### src/rtl/cordic_atanh_iter_if.sv
// cordic_atanh_iter_if
//   Handshake bundle for the atanh CORDIC core.
//   master : operand producer / result consumer (drives in_valid, in_t, out_ready)
//   slave  : the CORDIC core (drives in_ready, out_valid, out_z, out_ovf)
//   in_valid/in_ready/in_t     : operand t, signed Q3.12
//   out_valid/out_ready/out_z  : result, signed Q3.12, saturated
//   out_ovf                    : operand was out of range, out_z saturated
interface cordic_atanh_iter_if;
  logic               in_valid;
  logic               in_ready;
  logic signed [15:0] in_t;
  logic               out_valid;
  logic               out_ready;
  logic signed [15:0] out_z;
  logic               out_ovf;

  modport master (
    output in_valid, in_t, out_ready,
    input  in_ready, out_valid, out_z, out_ovf
  );

  modport slave (
    input  in_valid, in_t, out_ready,
    output in_ready, out_valid, out_z, out_ovf
  );
endinterface

### src/rtl/cordic_atanh_iter.sv
// cordic_atanh_iter
//   Iterative hyperbolic-vectoring CORDIC computing z = atanh(t), one operand
//   in flight, one micro-rotation per clock (indices 1..ITERS, 4 and 13 done
//   twice). Operands with |t| > TLIM skip the iterations and return a
//   saturated result with out_ovf set.
// Ports
//   clk  : clock, rising edge
//   rst  : synchronous reset, active-high
//   bus  : cordic_atanh_iter_if.slave (in_valid/in_ready/in_t,
//          out_valid/out_ready/out_z/out_ovf)
// Configuration
//   LOGIT_MODE_EN : input is a probability p; t = 2p - 1 and the result is
//                   2*atanh(t) = logit(p). Undefined: plain atanh.
module cordic_atanh_iter #(
  parameter int ITERS = 14,
  parameter int IW    = 20,
  parameter int TLIM  = 3302
) (
  input logic                clk,
  input logic                rst,
  cordic_atanh_iter_if.slave bus
);

  typedef enum logic [1:0] {IDLE, ITER, DONE} state_t;

  localparam logic signed [17:0]   TLIM_P = 18'(TLIM);
  localparam logic signed [17:0]   TLIM_N = -18'(TLIM);
  localparam logic signed [IW-1:0] X_ONE  = IW'(1 << 16);
  localparam logic signed [IW+1:0] Z_MAX  = (IW+2)'(32767);
  localparam logic signed [IW+1:0] Z_MIN  = (IW+2)'(-32768);
  localparam logic signed [IW+1:0] Z_HALF = (IW+2)'(8);

  state_t                state_reg;
  logic signed [IW-1:0]  x_reg, y_reg, z_reg;
  logic [4:0]            i_reg;
  logic                  rep_reg;
  logic                  in_ready_reg, out_valid_reg, out_ovf_reg;
  logic signed [15:0]    out_z_reg;

  // round(atanh(2^-i) * 2^16)
  function automatic logic signed [IW-1:0] atanh_rom(input logic [4:0] idx);
    case (idx)
      5'd1:    atanh_rom = IW'(35999);
      5'd2:    atanh_rom = IW'(16739);
      5'd3:    atanh_rom = IW'(8235);
      5'd4:    atanh_rom = IW'(4101);
      5'd5:    atanh_rom = IW'(2049);
      5'd6:    atanh_rom = IW'(1024);
      5'd7:    atanh_rom = IW'(512);
      5'd8:    atanh_rom = IW'(256);
      5'd9:    atanh_rom = IW'(128);
      5'd10:   atanh_rom = IW'(64);
      5'd11:   atanh_rom = IW'(32);
      5'd12:   atanh_rom = IW'(16);
      5'd13:   atanh_rom = IW'(8);
      5'd14:   atanh_rom = IW'(4);
      5'd15:   atanh_rom = IW'(2);
      5'd16:   atanh_rom = IW'(1);
      default: atanh_rom = '0;
    endcase
  endfunction

  // Operand pre-processing: t in Q3.12 widened to 18 bits so 2p-1 cannot wrap.
  logic signed [17:0]    t_ext;
  logic                  t_ovf;
  logic signed [IW-1:0]  y_ext, y_load;

  always_comb begin
`ifdef LOGIT_MODE_EN
    t_ext = $signed({bus.in_t[15], bus.in_t, 1'b0}) - 18'sd4096;
`else
    t_ext = {{2{bus.in_t[15]}}, bus.in_t};
`endif
    t_ovf  = (t_ext > TLIM_P) || (t_ext < TLIM_N);
    y_ext  = {{(IW-18){t_ext[17]}}, t_ext};
    y_load = y_ext <<< 4;   // Q3.12 -> Q3.16
  end

  // One micro-rotation. d = +1 when y < 0, which drives y toward zero.
  logic signed [IW-1:0]  x_sh, y_sh, x_next, y_next, z_next, ang;
  logic                  rep_pending, last_step;
  logic signed [IW+1:0]  z_scaled, z_rnd;
  logic signed [15:0]    z_sat;

  always_comb begin
    x_sh = x_reg >>> i_reg;
    y_sh = y_reg >>> i_reg;
    ang  = atanh_rom(i_reg);
    if (y_reg[IW-1]) begin
      x_next = x_reg + y_sh;
      y_next = y_reg + x_sh;
      z_next = z_reg - ang;
    end else begin
      x_next = x_reg - y_sh;
      y_next = y_reg - x_sh;
      z_next = z_reg + ang;
    end
    rep_pending = ((i_reg == 5'd4) || (i_reg == 5'd13)) && !rep_reg;
    last_step   = (i_reg == 5'(ITERS)) && !rep_pending;

`ifdef LOGIT_MODE_EN
    z_scaled = {z_next[IW-1], z_next, 1'b0};          // 2*atanh(t)
`else
    z_scaled = {{2{z_next[IW-1]}}, z_next};
`endif
    // Q3.16 -> Q3.12 with round-half-up, then clamp to 16 bits.
    z_rnd = (z_scaled + Z_HALF) >>> 4;
    if (z_rnd > Z_MAX)
      z_sat = 16'sh7FFF;
    else if (z_rnd < Z_MIN)
      z_sat = 16'sh8000;
    else
      z_sat = z_rnd[15:0];
  end

  always_ff @(posedge clk) begin
    if (rst) begin
      state_reg     <= IDLE;
      in_ready_reg  <= 1'b1;
      out_valid_reg <= 1'b0;
      out_z_reg     <= '0;
      out_ovf_reg   <= 1'b0;
      x_reg         <= '0;
      y_reg         <= '0;
      z_reg         <= '0;
      i_reg         <= '0;
      rep_reg       <= 1'b0;
    end else begin
      case (state_reg)
        IDLE: begin
          if (bus.in_valid && in_ready_reg) begin
            in_ready_reg <= 1'b0;
            if (t_ovf) begin
              out_z_reg     <= (t_ext > 18'sd0) ? 16'sh7FFF : 16'sh8001;
              out_ovf_reg   <= 1'b1;
              out_valid_reg <= 1'b1;
              state_reg     <= DONE;
            end else begin
              x_reg     <= X_ONE;
              y_reg     <= y_load;
              z_reg     <= '0;
              i_reg     <= 5'd1;
              rep_reg   <= 1'b0;
              state_reg <= ITER;
            end
          end
        end
        ITER: begin
          x_reg <= x_next;
          y_reg <= y_next;
          z_reg <= z_next;
          if (rep_pending) begin
            rep_reg <= 1'b1;
          end else begin
            rep_reg <= 1'b0;
            i_reg   <= i_reg + 5'd1;
          end
          if (last_step) begin
            out_z_reg     <= z_sat;
            out_ovf_reg   <= 1'b0;
            out_valid_reg <= 1'b1;
            state_reg     <= DONE;
          end
        end
        DONE: begin
          if (bus.out_ready) begin
            out_valid_reg <= 1'b0;
            in_ready_reg  <= 1'b1;
            state_reg     <= IDLE;
          end
        end
        default: state_reg <= IDLE;
      endcase
    end
  end

  assign bus.in_ready  = in_ready_reg;
  assign bus.out_valid = out_valid_reg;
  assign bus.out_z     = out_z_reg;
  assign bus.out_ovf   = out_ovf_reg;

endmodule

### src/flat_wrapper.sv
// flat-port wrapper written by rule: the top's interface ports become plain ports
module cordic_atanh_iter_flat 
#(
  parameter int ITERS = 14,
  parameter int IW    = 20,
  parameter int TLIM  = 3302
)
  (clk, rst, bus_in_valid, bus_in_t, bus_out_ready, bus_in_ready, bus_out_valid, bus_out_z, bus_out_ovf);
  cordic_atanh_iter_if bus_i ();
  input logic clk;
  input logic rst;
  input wire logic [$bits(bus_i.in_valid)-1:0] bus_in_valid;
  input wire logic [$bits(bus_i.in_t)-1:0] bus_in_t;
  input wire logic [$bits(bus_i.out_ready)-1:0] bus_out_ready;
  output wire logic [$bits(bus_i.in_ready)-1:0] bus_in_ready;
  output wire logic [$bits(bus_i.out_valid)-1:0] bus_out_valid;
  output wire logic [$bits(bus_i.out_z)-1:0] bus_out_z;
  output wire logic [$bits(bus_i.out_ovf)-1:0] bus_out_ovf;
  assign bus_i.in_valid = bus_in_valid;
  assign bus_i.in_t = bus_in_t;
  assign bus_i.out_ready = bus_out_ready;
  assign bus_in_ready = bus_i.in_ready;
  assign bus_out_valid = bus_i.out_valid;
  assign bus_out_z = bus_i.out_z;
  assign bus_out_ovf = bus_i.out_ovf;
  cordic_atanh_iter #(.ITERS(ITERS), .IW(IW), .TLIM(TLIM)) u_core (.clk(clk), .rst(rst), .bus(bus_i));
endmodule
### config.mk
export PLATFORM = asap7
export DESIGN_NAME = cordic_atanh_iter_flat
export DESIGN_NICKNAME = d
export VERILOG_FILES = /design/src/rtl/cordic_atanh_iter_if.sv /design/src/rtl/cordic_atanh_iter.sv /design/src/flat_wrapper.sv
export SDC_FILE = /design/constraint.sdc
export NUM_CORES = 1
export LEC_CHECK = 0
export ABC_AREA = 1
export BUFFER_PORTS_ARGS = -buffer_cell BUFx2_ASAP7_75t_R
export CAP_MARGIN = 25
export CORE_UTILIZATION = 58
export CORNER = BC
export CTS_CLUSTER_DIAMETER = 5
export CTS_CLUSTER_SIZE = 25
export DETAILED_ROUTE_END_ITERATION = 10
export GPL_TIMING_DRIVEN = 0
export HOLD_SLACK_MARGIN = 5.0
export PLACE_DENSITY = 0.8
export SLEW_MARGIN = 20
export SYNTH_ARGS = -nofsm -noshare
export SYNTH_HDL_FRONTEND = slang
export SYNTH_SLANG_ARGS = --single-unit
export TNS_END_PERCENT = 1
### constraint.sdc
# times in ps, capacitances in fF
create_clock -name clk -period 437 [get_ports clk]
set_clock_uncertainty 20 [all_clocks]
set_input_delay 87.4 -clock clk [delete_from_list [all_inputs] [get_ports clk]]
set_output_delay 87.4 -clock clk [all_outputs]
set_load 5 [all_outputs]
### asap7_excerpts/config.mk
# Some lines of asap7/config.mk
# A value set with ?= is a default, which the design's own settings replace.
export DONT_USE_CELLS          = *x1p*_ASAP7* *xp*_ASAP7*
export DONT_USE_CELLS          += SDF* ICG*
export IO_PLACER_H             ?= M4
export IO_PLACER_V             ?= M5
export MIN_ROUTING_LAYER       ?= M2
export MIN_CLK_ROUTING_LAYER   ?= M4
export MAX_ROUTING_LAYER       ?= M7
### asap7_excerpts/tech.lef
# Some lines of asap7/lef/asap7_tech_1x_201209.lef
LAYER M1
  TYPE ROUTING ;
  DIRECTION VERTICAL ;
  PITCH 0.036 ;
  WIDTH 0.018 ;
END M1
LAYER M2
  TYPE ROUTING ;
  DIRECTION HORIZONTAL ;
  WIDTH 0.018 ;
  PITCH 0.045 0.036 ;
END M2
LAYER M3
  TYPE ROUTING ;
  DIRECTION VERTICAL ;
  PITCH 0.036 ;
  WIDTH 0.018 ;
END M3
LAYER M4
  TYPE ROUTING ;
  DIRECTION HORIZONTAL ;
  PITCH 0.048 ;
  WIDTH 0.024 ;
END M4
LAYER M5
  TYPE ROUTING ;
  DIRECTION VERTICAL ;
  PITCH 0.048 ;
  WIDTH 0.024 ;
END M5
LAYER M6
  TYPE ROUTING ;
  DIRECTION HORIZONTAL ;
  PITCH 0.064 ;
  WIDTH 0.032 ;
END M6
LAYER M7
  TYPE ROUTING ;
  DIRECTION VERTICAL ;
  PITCH 0.064 ;
  WIDTH 0.032 ;
  TYPE ROUTING ;
  DIRECTION VERTICAL ;
END M7
# Some lines of asap7/lef/asap7sc7p5t_28_R_1x_220121a.lef
SITE asap7sc7p5t
  CLASS CORE ;
  SIZE 0.054 BY 0.270 ;
END asap7sc7p5t
### asap7_excerpts/setRC.tcl
# Some lines of asap7/setRC.tcl
# kohm/um and fF/um, for estimates until the routed wires are extracted.
set_layer_rc -layer M2 -resistance 4.62311E-02 -capacitance 1.84542E-01
set_layer_rc -layer M3 -resistance 3.63251E-02 -capacitance 1.53955E-01
set_layer_rc -layer M4 -resistance 2.03083E-02 -capacitance 1.89434E-01
set_layer_rc -layer M5 -resistance 1.93005E-02 -capacitance 1.71593E-01
set_layer_rc -layer M6 -resistance 1.18619E-02 -capacitance 1.76146E-01
set_layer_rc -layer M7 -resistance 1.25311E-02 -capacitance 1.47030E-01
set_wire_rc -signal -resistance 3.23151E-02 -capacitance 1.73323E-01
set_wire_rc -clock -resistance 5.13971E-02 -capacitance 1.44549E-01
### asap7_excerpts/cells.lib
/* An excerpt, not the whole library; the values are those that the flow read. Cells: for some kinds
   of gate, the type with the most instances after synthesis of run 1. Some cells of the worst setup
   path after layout of run 1 are included. Some of that path's arcs have their delay table, in
   full. Of an arc's conditions, only those that set its delay on the path are kept. All files have
   the units and conditions of the first. Everything else is left out. */
/* asap7/lib/NLDM/asap7sc7p5t_AO_RVT_FF_nldm_211120.lib.gz */
library (asap7sc7p5t_AO_RVT_FF_nldm_211120) {
  delay_model : table_lookup;
  capacitive_load_unit (1,ff);
  leakage_power_unit : "1pW";
  time_unit : "1ps";
  voltage_unit : "1V";
  nom_temperature : 0;
  nom_voltage : 0.77;
  operating_conditions (PVT_0P77V_0C) {
    process : 1;
    temperature : 0;
    voltage : 0.77;
  }
  lu_table_template (delay_template_7x7_x1) {
    variable_1 : input_net_transition;
    variable_2 : total_output_net_capacitance;
  }
  cell (AO22x1_ASAP7_75t_R) {
    area : 0.13122;
    pin (Y) {
      direction : output;
      function : "(A1 * A2) + (B1 * B2)";
      timing () {
        related_pin : "B1";
        timing_sense : positive_unate;
        timing_type : combinational;
        when : "(!A1 * A2 * B2)";
        cell_rise (delay_template_7x7_x1) {
          index_1 ("5, 10, 20, 40, 80, 160, 320");
          index_2 ("0.72, 1.44, 2.88, 5.76, 11.52, 23.04, 46.08");
          values ( \
            "15.0232, 17.5319, 21.8635, 29.7533, 44.9648, 75.177, 135.505", \
            "15.9356, 18.4395, 22.7721, 30.6604, 45.8833, 76.0975, 136.427", \
            "17.6318, 20.1518, 24.5021, 32.4063, 47.6433, 77.8608, 138.187", \
            "20.0805, 22.6702, 27.0969, 35.1051, 50.3775, 80.5824, 140.914", \
            "23.6209, 26.2964, 30.7639, 38.8277, 54.1708, 84.5561, 144.872", \
            "27.8953, 30.7517, 35.4276, 43.6319, 59.0039, 89.3128, 149.851", \
            "32.1281, 35.3812, 40.4797, 49.0067, 64.6178, 94.9395, 155.468" \
          );
        }
      }
    }
    pin (A1) {
      direction : input;
      capacitance : 0.415121;
    }
    pin (A2) {
      direction : input;
      capacitance : 0.451093;
    }
    pin (B1) {
      direction : input;
      capacitance : 0.439486;
    }
    pin (B2) {
      direction : input;
      capacitance : 0.466129;
    }
  }
  cell (AOI21x1_ASAP7_75t_R) {
    area : 0.11664;
    leakage_power () {
      value : 80.7926;
    }
    pin (Y) {
      direction : output;
      function : "(!A1 * !B) + (!A2 * !B)";
    }
    pin (A1) {
      direction : input;
      capacitance : 1.23979;
    }
    pin (A2) {
      direction : input;
      capacitance : 1.08977;
    }
    pin (B) {
      direction : input;
      capacitance : 1.24162;
    }
  }
}
/* asap7/lib/NLDM/asap7sc7p5t_INVBUF_RVT_FF_nldm_220122.lib.gz */
library (asap7sc7p5t_INVBUF_RVT_FF_nldm_211120) {
  cell (INVx1_ASAP7_75t_R) {
    area : 0.04374;
    leakage_power () {
      value : 32.6162;
    }
    pin (Y) {
      direction : output;
      function : "!A";
    }
    pin (A) {
      direction : input;
      capacitance : 0.683716;
    }
  }
}
/* asap7/lib/NLDM/asap7sc7p5t_OA_RVT_FF_nldm_211120.lib.gz */
library (asap7sc7p5t_OA_RVT_FF_nldm_211120) {
  cell (OAI21x1_ASAP7_75t_R) {
    area : 0.11664;
    leakage_power () {
      value : 91.5746;
    }
    pin (Y) {
      direction : output;
      function : "(!A1 * !A2) + (!B)";
    }
    pin (A1) {
      direction : input;
      capacitance : 1.23921;
    }
    pin (A2) {
      direction : input;
      capacitance : 1.07892;
    }
    pin (B) {
      direction : input;
      capacitance : 1.37889;
    }
  }
}
/* asap7/lib/NLDM/asap7sc7p5t_SIMPLE_RVT_FF_nldm_211120.lib.gz */
library (asap7sc7p5t_SIMPLE_RVT_FF_nldm_250407) {
  lu_table_template (delay_template_7x7) {
    variable_1 : input_net_transition;
    variable_2 : total_output_net_capacitance;
  }
  cell (NAND2x1_ASAP7_75t_R) {
    area : 0.08748;
    cell_leakage_power : 73.0228;
    leakage_power () {
      value : 73.0228;
    }
    pin (Y) {
      direction : output;
      function : "(!A) + (!B)";
    }
    pin (A) {
      direction : input;
      capacitance : 1.07898;
    }
    pin (B) {
      direction : input;
      capacitance : 1.08055;
    }
  }
  cell (NOR2x1_ASAP7_75t_R) {
    area : 0.08748;
    cell_leakage_power : 45.8729;
    leakage_power () {
      value : 45.8729;
    }
    pin (Y) {
      direction : output;
      function : "(!A * !B)";
    }
    pin (A) {
      direction : input;
      capacitance : 1.08944;
    }
    pin (B) {
      direction : input;
      capacitance : 1.10419;
    }
  }
  cell (NOR2x2_ASAP7_75t_R) {
    area : 0.1458;
    pin (Y) {
      direction : output;
      function : "(!A * !B)";
      timing () {
        related_pin : "A";
        timing_sense : negative_unate;
        timing_type : combinational;
        cell_rise (delay_template_7x7) {
          index_1 ("5, 10, 20, 40, 80, 160, 320");
          index_2 ("1.44, 2.88, 5.76, 11.52, 23.04, 46.08, 92.16");
          values ( \
            "6.8297, 8.7579, 12.5229, 19.9704, 34.7929, 64.4084, 123.62", \
            "8.0315, 10.0268, 13.8147, 21.2859, 36.1249, 65.7731, 124.969", \
            "9.58337, 11.9701, 16.1739, 23.7155, 38.6001, 68.2467, 127.481", \
            "11.6661, 14.6001, 19.6314, 28.2149, 43.3857, 73.1102, 132.35", \
            "14.1402, 18.0453, 24.4266, 34.8936, 52.2971, 82.6742, 142.055", \
            "16.9904, 22.2108, 30.758, 44.065, 65.2626, 100.323, 161.283", \
            "20.6604, 27.5909, 38.731, 56.3035, 83.4551, 126.25, 196.536" \
          );
        }
      }
    }
    pin (A) {
      direction : input;
      capacitance : 2.10831;
    }
    pin (B) {
      direction : input;
      capacitance : 2.22658;
    }
  }
}
/* asap7/lib/NLDM/asap7sc7p5t_SEQ_RVT_FF_nldm_220123.lib */
library (asap7sc7p5t_SEQ_RVT_FF_nldm_220123) {
  lu_table_template (delay_template_7x7) {
    variable_1 : input_net_transition;
    variable_2 : total_output_net_capacitance;
  }
  cell (DFFHQNx1_ASAP7_75t_R) {
    area : 0.2916;
    pin (QN) {
      direction : output;
      function : "IQN";
      timing () {
        related_pin : "CLK";
        timing_sense : non_unate;
        timing_type : rising_edge;
        cell_rise (delay_template_7x7) {
          index_1 ("5, 10, 20, 40, 80, 160, 320");
          index_2 ("0.72, 1.44, 2.88, 5.76, 11.52, 23.04, 46.08");
          values ( \
            "33.7549, 37.0862, 42.5329, 51.6495, 67.6078, 98.0141, 158.312", \
            "35.3278, 38.6193, 44.0722, 53.2093, 69.1807, 99.5755, 159.863", \
            "37.8917, 41.225, 46.6707, 55.7888, 71.7458, 102.15, 162.447", \
            "41.5975, 44.9369, 50.3807, 59.4977, 75.4545, 105.863, 166.15", \
            "46.4214, 49.7606, 55.2055, 64.3239, 80.2705, 110.691, 170.977", \
            "52.6827, 56.0193, 61.4665, 70.5944, 86.5556, 116.977, 177.287", \
            "60.1412, 63.481, 68.9239, 78.0464, 94.0076, 124.42, 184.711" \
          );
        }
      }
    }
    pin (CLK) {
      direction : input;
      capacitance : 0.52201;
    }
    pin (D) {
      direction : input;
      capacitance : 0.62135;
    }
    ff (IQN,IQNN) {
      clocked_on : "CLK";
      next_state : "!D";
    }
  }
}
Use of the excerpt's cells after synthesis of run 1
{"lib_cell": "INVx1", "n": 295, "area_um2": 12.903}
{"lib_cell": "NAND2x1", "n": 286, "area_um2": 25.019}
{"lib_cell": "NOR2x1", "n": 257, "area_um2": 22.482}
{"lib_cell": "AOI21x1", "n": 235, "area_um2": 27.410}
{"lib_cell": "OAI21x1", "n": 214, "area_um2": 24.961}
{"lib_cell": "DFFHQNx1", "n": 103, "area_um2": 30.035}
{"lib_cell": "NOR2x2", "n": 17, "area_um2": 2.479}
{"lib_cell": "AO22x1", "n": 5, "area_um2": 0.656}
{"lib_cell": "other types (37)", "n": 599, "area_um2": 72.579}
{"lib_cell": "total", "n": 2011, "area_um2": 218.525}

Slew, load and delay along the final worst setup path of run 1
Loads are pin plus wire capacitance. Wire resistance can move a delay away from a plain table lookup.
{"block": "layout_launch", "path_kind": "reg-to-reg", "launch_clk_at_ps": 52.3}
{"lib_cell": "DFFHQNx1", "arc": "CLK -> QN", "edge_in_out": "rise -> rise", "input_wire_delay_ps": 0.0, "input_slew_ps": 24.4, "output_load_fF": 1.37, "arc_delay_ps": 41.7, "t_out_ps": 94.0}
{"lib_cell": "BUFx6f", "arc": "A -> Y", "edge_in_out": "rise -> rise", "input_wire_delay_ps": 0.1, "input_slew_ps": 16.8, "output_load_fF": 11.77, "arc_delay_ps": 18.0, "t_out_ps": 112.1}
{"lib_cell": "INVx6", "arc": "A -> Y", "edge_in_out": "rise -> fall", "input_wire_delay_ps": 2.4, "input_slew_ps": 18.0, "output_load_fF": 10.17, "arc_delay_ps": 9.9, "t_out_ps": 124.5}
{"lib_cell": "BUFx12f", "arc": "A -> Y", "edge_in_out": "fall -> fall", "input_wire_delay_ps": 1.0, "input_slew_ps": 14.6, "output_load_fF": 16.02, "arc_delay_ps": 15.8, "t_out_ps": 141.2}
{"lib_cell": "NAND2x1", "arc": "A -> Y", "edge_in_out": "fall -> rise", "input_wire_delay_ps": 7.4, "input_slew_ps": 26.0, "output_load_fF": 2.36, "arc_delay_ps": 18.9, "t_out_ps": 167.5}
{"lib_cell": "AOI21x1", "arc": "A2 -> Y", "edge_in_out": "rise -> fall", "input_wire_delay_ps": 0.2, "input_slew_ps": 22.6, "output_load_fF": 2.03, "arc_delay_ps": 11.6, "t_out_ps": 179.3}
{"lib_cell": "OAI21x1", "arc": "A1 -> Y", "edge_in_out": "fall -> rise", "input_wire_delay_ps": 0.2, "input_slew_ps": 21.9, "output_load_fF": 2.51, "arc_delay_ps": 17.3, "t_out_ps": 196.8}
{"lib_cell": "AOI21x1", "arc": "A2 -> Y", "edge_in_out": "rise -> fall", "input_wire_delay_ps": 0.4, "input_slew_ps": 22.9, "output_load_fF": 2.15, "arc_delay_ps": 12.0, "t_out_ps": 209.2}
{"lib_cell": "INVx1", "arc": "A -> Y", "edge_in_out": "fall -> rise", "input_wire_delay_ps": 0.1, "input_slew_ps": 21.1, "output_load_fF": 1.17, "arc_delay_ps": 10.6, "t_out_ps": 219.9}
{"lib_cell": "AOI21x1", "arc": "A2 -> Y", "edge_in_out": "rise -> fall", "input_wire_delay_ps": 0.1, "input_slew_ps": 12.7, "output_load_fF": 2.83, "arc_delay_ps": 11.7, "t_out_ps": 231.6}
{"lib_cell": "NOR2x2", "arc": "A -> Y", "edge_in_out": "fall -> rise", "input_wire_delay_ps": 0.5, "input_slew_ps": 22.8, "output_load_fF": 2.99, "arc_delay_ps": 12.4, "t_out_ps": 244.5}
{"lib_cell": "NOR2x1", "arc": "B -> Y", "edge_in_out": "rise -> fall", "input_wire_delay_ps": 0.4, "input_slew_ps": 17.9, "output_load_fF": 1.13, "arc_delay_ps": 9.8, "t_out_ps": 254.7}
{"lib_cell": "XOR2x2", "arc": "B -> Y", "edge_in_out": "fall -> fall", "input_wire_delay_ps": 0.1, "input_slew_ps": 15.4, "output_load_fF": 3.00, "arc_delay_ps": 23.8, "t_out_ps": 278.6}
{"lib_cell": "FAx1", "arc": "B -> CON", "edge_in_out": "fall -> rise", "input_wire_delay_ps": 0.5, "input_slew_ps": 12.9, "output_load_fF": 2.19, "arc_delay_ps": 25.0, "t_out_ps": 304.0}
{"lib_cell": "FAx1", "arc": "A -> CON", "edge_in_out": "rise -> fall", "input_wire_delay_ps": 0.1, "input_slew_ps": 42.7, "output_load_fF": 1.56, "arc_delay_ps": 21.4, "t_out_ps": 325.5}
{"lib_cell": "BUFx3", "arc": "A -> Y", "edge_in_out": "fall -> fall", "input_wire_delay_ps": 0.1, "input_slew_ps": 28.7, "output_load_fF": 3.32, "arc_delay_ps": 20.9, "t_out_ps": 346.6}
{"lib_cell": "FAx1", "arc": "A -> CON", "edge_in_out": "fall -> rise", "input_wire_delay_ps": 0.2, "input_slew_ps": 9.7, "output_load_fF": 0.75, "arc_delay_ps": 15.5, "t_out_ps": 362.3}
{"lib_cell": "INVx1", "arc": "A -> Y", "edge_in_out": "rise -> fall", "input_wire_delay_ps": 0.0, "input_slew_ps": 33.5, "output_load_fF": 2.19, "arc_delay_ps": 14.7, "t_out_ps": 377.0}
{"lib_cell": "OAI21x1", "arc": "A1 -> Y", "edge_in_out": "fall -> rise", "input_wire_delay_ps": 0.2, "input_slew_ps": 19.0, "output_load_fF": 1.22, "arc_delay_ps": 12.9, "t_out_ps": 390.2}
{"lib_cell": "AOI21x1", "arc": "A2 -> Y", "edge_in_out": "rise -> fall", "input_wire_delay_ps": 0.1, "input_slew_ps": 15.5, "output_load_fF": 2.25, "arc_delay_ps": 11.0, "t_out_ps": 401.3}
{"lib_cell": "OAI21x1", "arc": "A2 -> Y", "edge_in_out": "fall -> rise", "input_wire_delay_ps": 0.2, "input_slew_ps": 17.4, "output_load_fF": 3.31, "arc_delay_ps": 17.1, "t_out_ps": 418.6}
{"lib_cell": "AOI21x1", "arc": "A2 -> Y", "edge_in_out": "rise -> fall", "input_wire_delay_ps": 0.5, "input_slew_ps": 25.9, "output_load_fF": 3.63, "arc_delay_ps": 15.6, "t_out_ps": 434.7}
{"lib_cell": "OAI21x1", "arc": "A2 -> Y", "edge_in_out": "fall -> rise", "input_wire_delay_ps": 0.4, "input_slew_ps": 22.9, "output_load_fF": 2.56, "arc_delay_ps": 16.3, "t_out_ps": 451.5}
{"lib_cell": "XOR2x2", "arc": "A -> Y", "edge_in_out": "rise -> rise", "input_wire_delay_ps": 0.3, "input_slew_ps": 22.4, "output_load_fF": 0.57, "arc_delay_ps": 26.4, "t_out_ps": 478.2}
{"lib_cell": "AO22x1", "arc": "B1 -> Y", "edge_in_out": "rise -> rise", "input_wire_delay_ps": 0.0, "input_slew_ps": 6.6, "output_load_fF": 0.70, "arc_delay_ps": 15.2, "t_out_ps": 493.5}
{"block": "layout_capture", "arrival_time_ps": 493.5, "required_time_ps": 463.1, "setup_slack_ps": -30.4}

==> reports/qor.yml, run 1 <==
finish:
  fin_nets: 2124
  seqCellArea_um2: 30.1
  multi_input_area_um2: 168
  diodes: 0
  final.fill_count: 1961
  final_area_um2: 233
  drive_gt1_share_pct: 21.1
  syn_to_final_growth_pct: 6.47
die:
  die_x_um: 21.4
  start_util_pct: 59.0
  rows: 71
  core_area_um2: 371
  die_y_um: 21.4
  dieArea_um2: 458
  ios: 39
setup_path:
  setup.worst_path.class: "flip-flop to flip-flop"
  crit_path_frequent_cell: "AOI21x1"
  cp_cell_sequence: "BUFx6f, INVx6, BUFx12f, NAND2x1, AOI21x1, OAI21x1, AOI21x1, INVx1, AOI21x1, NOR2x2, NOR2x1, XOR2x2, FAx1, FAx1, BUFx3, FAx1, INVx1, OAI21x1, AOI21x1, OAI21x1, AOI21x1, OAI21x1, XOR2x2, AO22x1"
  r2r_cells: 24
  r2r-end: "u_core.x_reg[14]"
  r2r_slack_ps: -30
  crit_path_start: "u_core.i_reg[0]"
  crit_slowest_cell: "DFFHQNx1"
  arrival_ps: 494
  slowest_delay_ps: 42
  r2r_start: "u_core.i_reg[0]"
  critPathRequiredTime_ps: 463
  critPathMaxFanout: 10
  start_kind: "flip-flop"
  end_kind: "flip-flop"
routing:
  drt-wirelength-per-cell_um: 2.26
  first_pass_iters: 6
  vias: 17100
  wirelength_um: 5060
  ant_nets: 0
  drtIter0Drc: 261
  drc_errors: 0
  vias_per_cell: 7.60
worst_hold_path:
  min-delay-start: "u_core.bus.out_valid"
  hold_class: "flip-flop to flip-flop"
  whs_path_depth: 1
  hold_path_end: "u_core.bus.out_valid"
run_status:
  status: "complete, but fails checks"
  violations: "negative setup slack"
place:
  placed_cell_area_um2: 225
  routabilityCongestion: 0.651
  numPortBuffers: 37
  hpwl_um: 4230
sta:
  fmax_mhz: 2140
  finalHoldViolations: 0
  fin_ws_ps: -30.4
  rsz0062_at_grt: "true"
  finalSetupViolations: 33
  slew_headroom_pct: 76.1
  min_period_over_period_pct: 107
  tightest_slew_ps: 76.5
  slew_violations: 0
  period_minus_slack_ps: 467
power:
  p_sw_w: 0.00175
  total_power_w: 0.00322
  p_int_w: 0.00147
  power_frac_comb_pct: 78.8
  leakagePower_nw: 163
  p_per_area_mw_per_mm2: 13800
  ir_worst_vdd_uv: 3610
  p_clk_share_pct: 7.5
  switching_share_pct: 54.3
  seqPwrFrac_pct: 13.6
clock_network:
  clk_pin_slew_worst_paths_ps: 24
  clock-root-buffer: "BUFx4"
  cts_buffers: 9
  htreeDepth: 3
  clock_latency_ps: 55
  cts_sinks: 103
  cts_tree: "done"
  cts.path.max_buffers: 2
yosys:
  netlist.area_leader.share_pct: 13.7
  synth-main-ff-cell: "DFFHQNx1"
  synth_area_leaders: "DFFHQNx1 (14%), AOI21x1 (13%), NAND2x1 (11%)"
  synth_nets: 2038
  yosysTopAreaCell: "DFFHQNx1"
  yosys_warnings: 1
  ys_seq_area_share_pct: 13.7
  syn_inst: 2011
  yosys-top-cells-count: "INVx1 (295), NAND2x1 (286), NOR2x1 (257)"
  async_reset_ff_share_pct: 0
  avgSynthCellArea_um2: 0.109
  synth.most_common_cell: "INVx1"
  ys_seq_elements: 103
  netlist_area_um2: 219
  synth_cell_type_count: 45
global_routing:
  grt_max_degree: 18
  grt_pass1_wl_um: 7830
  grt_usage_pct: 13.3
  overflow: 0
  grt_pass1_vias: 15500
run:
  max_cap_viol_count: 0
## worst max-delay path, delay by kind of cell, from the launching register on
family	cells	cell delay, ps
AOI/OAI and AO/OA	10	141
buffers and inverters	6	90
adders and majority gates	3	62
xor gates and xnor gates	2	50
DFF	1	42
and+or+nand+nor	3	41
## cell type report
type                            instances  share of cell area [%]
Multi-Input combinational cell       1519                    72.1
Sequential cell                       103                    12.9
Inverter                              306                    5.95
Buffer                                 83                    3.54
Timing Repair Buffer                   75                    2.68
Tap cell                              142                    1.78
Clock buffer                           12                   0.696
Clock inverter                          3                   0.338
## power by group through the flow
stage	combinational, W	clock [W]	sequential (W)
final	0.00254	0.000242	0.000439
after floorplan	0.00225	0	0.000448
after global placement	0.00243	0	0.000452
after CTS	0.00249	0.000244	0.000438
after detailed placement	0.00246	0	0.000452
after global routing	0.00264	0.000255	0.000441
## cells by family after synthesis
| family | after synthesis | share of synthesized area [%] |
|---|---|---|
| xor gates and xnor gates | 83 | 6.10 |
| DFF | 103 | 13.7 |
| adders and majority gates | 11 | 0.894 |
| AOI/OAI and AO/OA | 638 | 33.2 |
| and+or+nand+nor | 787 | 36.1 |
| buffers and inverters | 389 | 9.95 |
## routing by layer
metal / global-route usage (%) / vias to the layer above / wire length, um
M2: 31.3 / 9253 / 1840
M4: 2.96 / 74 / 616
M5: 2.52 / 2 / 103
M1: - / 6707 / -
M6: 0 / 0 / 0
M7: 0 / - / 0
M3: 27.6 / 1019 / 2500
## timing repair
| item | in CTS | in global routing |
|---|---|---|
| setup endpoints to repair | 44 | 42 |
| cloned | 1 | 0 |
| hold endpoints to repair | 0 | 0 |
| pin swaps | 30 | 32 |
| hold buffers | 0 | 0 |
| setup buffers | 22 | 15 |
| gates resized for setup | 24 | 13 |
## how the worst max path moves through the flow
stage / end / cells after the start
after floorplan: u_core.y_reg[16] / 25
after global placement: u_core.y_reg[16] / 21
after detailed placement: u_core.y_reg[16] / 21
after CTS: u_core.y_reg[12] / 25
after global routing: u_core.x_reg[14] / 23
final: u_core.x_reg[14] / 24
## metrics by stage
stage               setup slack (ps)  utilization [%]  hold slack (ps)  cells  TNS [ps]
floorplan                      -18.6                -             15.2   2011     -80.9
global placement               -77.0             60.8             16.6   2190     -1678
detailed placement             -81.7             60.8             17.0   2190     -1865
CTS                            -29.0             62.2             17.6   2228      -482
global route                   -47.6             62.8             19.5   2243     -1143
finish                         -30.4             62.8             17.3   2243      -534
## cells in the final DEF (no fill, tap or decap), types with 49 or more instances in the layout
master,n
NOR2x1,249
NAND2x1,277
OAI21x1,214
AOI21x1,235
INVx1,293
DFFHQNx1,101
OA21x2,49
AND2x2,55
BUFx2,83
AO21x1,73
XOR2x2,65
NAND3x1,73
Power figures use the tool's default switching activity.
==> run 2: changes to the inputs <==
CTS_CLUSTER_SIZE = 14   (was 25)
clock period = 430 ps   (was 437 ps; I/O delays follow)
==> reports/qor.yml, run 2 (same netlist as run 1, synthesis figures left out) <==
die:
  dieArea_um2: 458  # unchanged
  start_util_pct: 59.0  # unchanged
  die_x_um: 21.4  # unchanged
  core_area_um2: 371  # unchanged
  rows: 71  # unchanged
  ios: 39  # unchanged
  die_y_um: 21.4  # unchanged
place:
  hpwl_um: 4230  # unchanged
  numPortBuffers: 37  # unchanged
  routabilityCongestion: 0.651  # unchanged
  place_ws_ps: -88.7  # was -81.7 ps
worst_hold_path:
  hold_class: "flip-flop to flip-flop"  # unchanged
  min-delay-start: "u_core.bus.out_valid"  # unchanged
run:
  max_cap_viol_count: 0  # unchanged
clock_network:
  htreeDepth: 3  # unchanged
  clk_pin_slew_worst_paths_ps: 24  # about the same
  cts_sinks: 103  # unchanged
  cts_tree: "done"  # unchanged
  cts_hold_buf: 0  # unchanged
  cts_buffers: 9  # unchanged
  clock_latency_ps: 54  # was 55 ps
  clock-root-buffer: "BUFx4"  # unchanged
  cts.path.max_buffers: 2  # unchanged
global_routing:
  use_m3_pct: 27.6  # about the same
  grt_pass1_wl_um: 7830  # about the same
  overflow: 0  # unchanged
  grt.m2_usage_pct: 31.3  # unchanged
  grt_pass1_vias: 15500  # about the same
  top_usage_layer: "M2"  # unchanged
  grt_usage_pct: 13.3  # about the same
  grt_max_degree: 18  # unchanged
  m4_usage_pct: 2.97  # was 2.96%
sta:
  slew_headroom_pct: 76.4  # was 76.1%
  finalSetupTns_ps: -761  # was -534 ps
  timing.hold.ws_ps: 17.3  # about the same
  finalSetupViolations: 34  # was 33
  rsz0062_at_grt: "true"  # unchanged
  finalHoldViolations: 0  # unchanged
  fin_ws_ps: -36.8  # was -30.4 ps
  slew_violations: 0  # unchanged
  min_period_over_period_pct: 109  # was 107%
  fmax_mhz: 2140  # about the same
  tightest_slew_ps: 75.5  # was 76.5 ps
  period_minus_slack_ps: 467  # about the same
finish:
  diodes: 0  # unchanged
  syn_to_final_growth_pct: 6.67  # was 6.47%
  mostFrequentLayoutCells: "INVx1 (291), NAND2x1 (273), NOR2x1 (249)"  # was INVx1 (293), NAND2x1 (277), NOR2x1 (249)
  final_common_cell: "INVx1"  # unchanged
  drive_gt1_share_pct: 21.5  # was 21.1%
  fin_nets: 2125  # was 2124
power:
  p_int_w: 0.00150  # was 0.00147 W
  leakagePower_nw: 164  # was 163 nW
  p_per_area_mw_per_mm2: 14000  # was 13800 mW/mm2
  switching_share_pct: 54.2  # was 54.3%
  seqPwrFrac_pct: 13.6  # about the same
  p_sw_w: 0.00178  # was 0.00175 W
  ir_worst_vdd_uv: 3660  # was 3610 uV
  p_clk_share_pct: 7.5  # about the same
  power_frac_comb_pct: 78.9  # was 78.8%
run_status:
  violations: "negative setup slack"  # unchanged
  status: "complete, but fails checks"  # unchanged
setup_path:
  arrival_ps: 492  # was 494 ps
  setup.worst_path.class: "flip-flop to flip-flop"  # unchanged
  critPathRequiredTime_ps: 455  # was 463 ps
  r2r_start: "u_core.i_reg[0]"  # unchanged
  crit_path_start: "u_core.i_reg[0]"  # unchanged
  start_kind: "flip-flop"  # unchanged
  critPathMaxFanout: 10  # unchanged
  end_kind: "flip-flop"  # unchanged
routing:
  vias: 17100  # about the same
  first_pass_iters: 6  # unchanged
  wl_m3_um: 2500  # about the same
  vias_per_cell: 7.63  # was 7.60
  ant_nets: 0  # unchanged
  dr_wl_m4_um: 631  # was 616 um
  drtIter0Drc: 242  # was 261
  wl_m2_um: 1830  # was 1840 um
  drt-wirelength-per-cell_um: 2.26  # about the same
  wirelength_um: 5070  # was 5060 um
  drc_errors: 0  # unchanged
-- run 2: cell count changes in the layout (fill, tap and decap cells not counted), sizes merged --
cell	change
BUF	+1
-- run 2: path summary, 6_finish.rpt --
kind                          endpoint  slack [ps]  cells after the start
setup / recovery      u_core.x_reg[19]         -37                     25
hold / removal    u_core.bus.out_valid          17                      1
setup reg to reg      u_core.x_reg[19]         -37                     25
hold reg to reg   u_core.bus.out_valid          17                      1
-- run 2: critical path, stage by stage (launching register included) --
cell and delay, ps:
DFFHQNx1 42, BUFx6f 18, INVx6 10, BUFx12f 16
BUFx12f 15, NOR2x2 12, OAI21x1 12, AOI21x1 17
OAI21x1 11, NAND3x1 18, NAND2x2 13, BUFx6f 16
NAND3x2 22, NOR2x2 22, NAND3x2 22, AOI21x1 17
NOR2x1 23, NOR2x2 16, AND2x2 19, AOI21x1 13
AOI21x1 10, NAND2x1 15, INVx1 9, AOI21x1 11
OAI21x1 10, NAND2x1 10
-- run 2: what timing repair did --
action | in CTS | in global routing
pin swaps | 35 | 38
cloned | 1 | 0
gates resized for setup | 24 | 21
setup endpoints to repair | 46 | 44
setup buffers | 22 | 16
-- run 2: per-layer routing --
layer	vias to the layer above	share of wire (%)
M3	1061	49
M5	3	2.1
M4	87	12
M2	9256	36
M6	0	0.020
M1	6709	-
M7	-	0
-- run 2: power by group through the flow --
stage / logic (W) / clock network, W / registers [W]
floorplan: 0.00228 / 0 / 0.000455
global placement: 0.00246 / 0 / 0.000459
detailed placement: 0.00250 / 0 / 0.000459
CTS: 0.00253 / 0.000248 / 0.000446
global route: 0.00268 / 0.000259 / 0.000448
finish: 0.00258 / 0.000246 / 0.000446
-- run 2: area by class of cell --
cell class	instances	area [um2]
fill	1960	138
inverter	306	13.9
tap	142	4.14
timing repair buffer	76	6.31
sequential	103	30.1
clock buffer	12	1.62
buffer	83	8.24
clock inverter	3	0.787
multi-input combinational	1519	168
-- run 2: through the flow --
step	utilization [%]	total power (W)	std cells	area [um2]
after global placement	60.8	0.00292	2190	225
after global routing	62.9	0.00339	2244	233
final	62.9	0.00327	2244	233
after detailed placement	60.8	0.00296	2190	225
after CTS	62.2	0.00322	2228	231
after floorplan	-	0.00274	2011	219
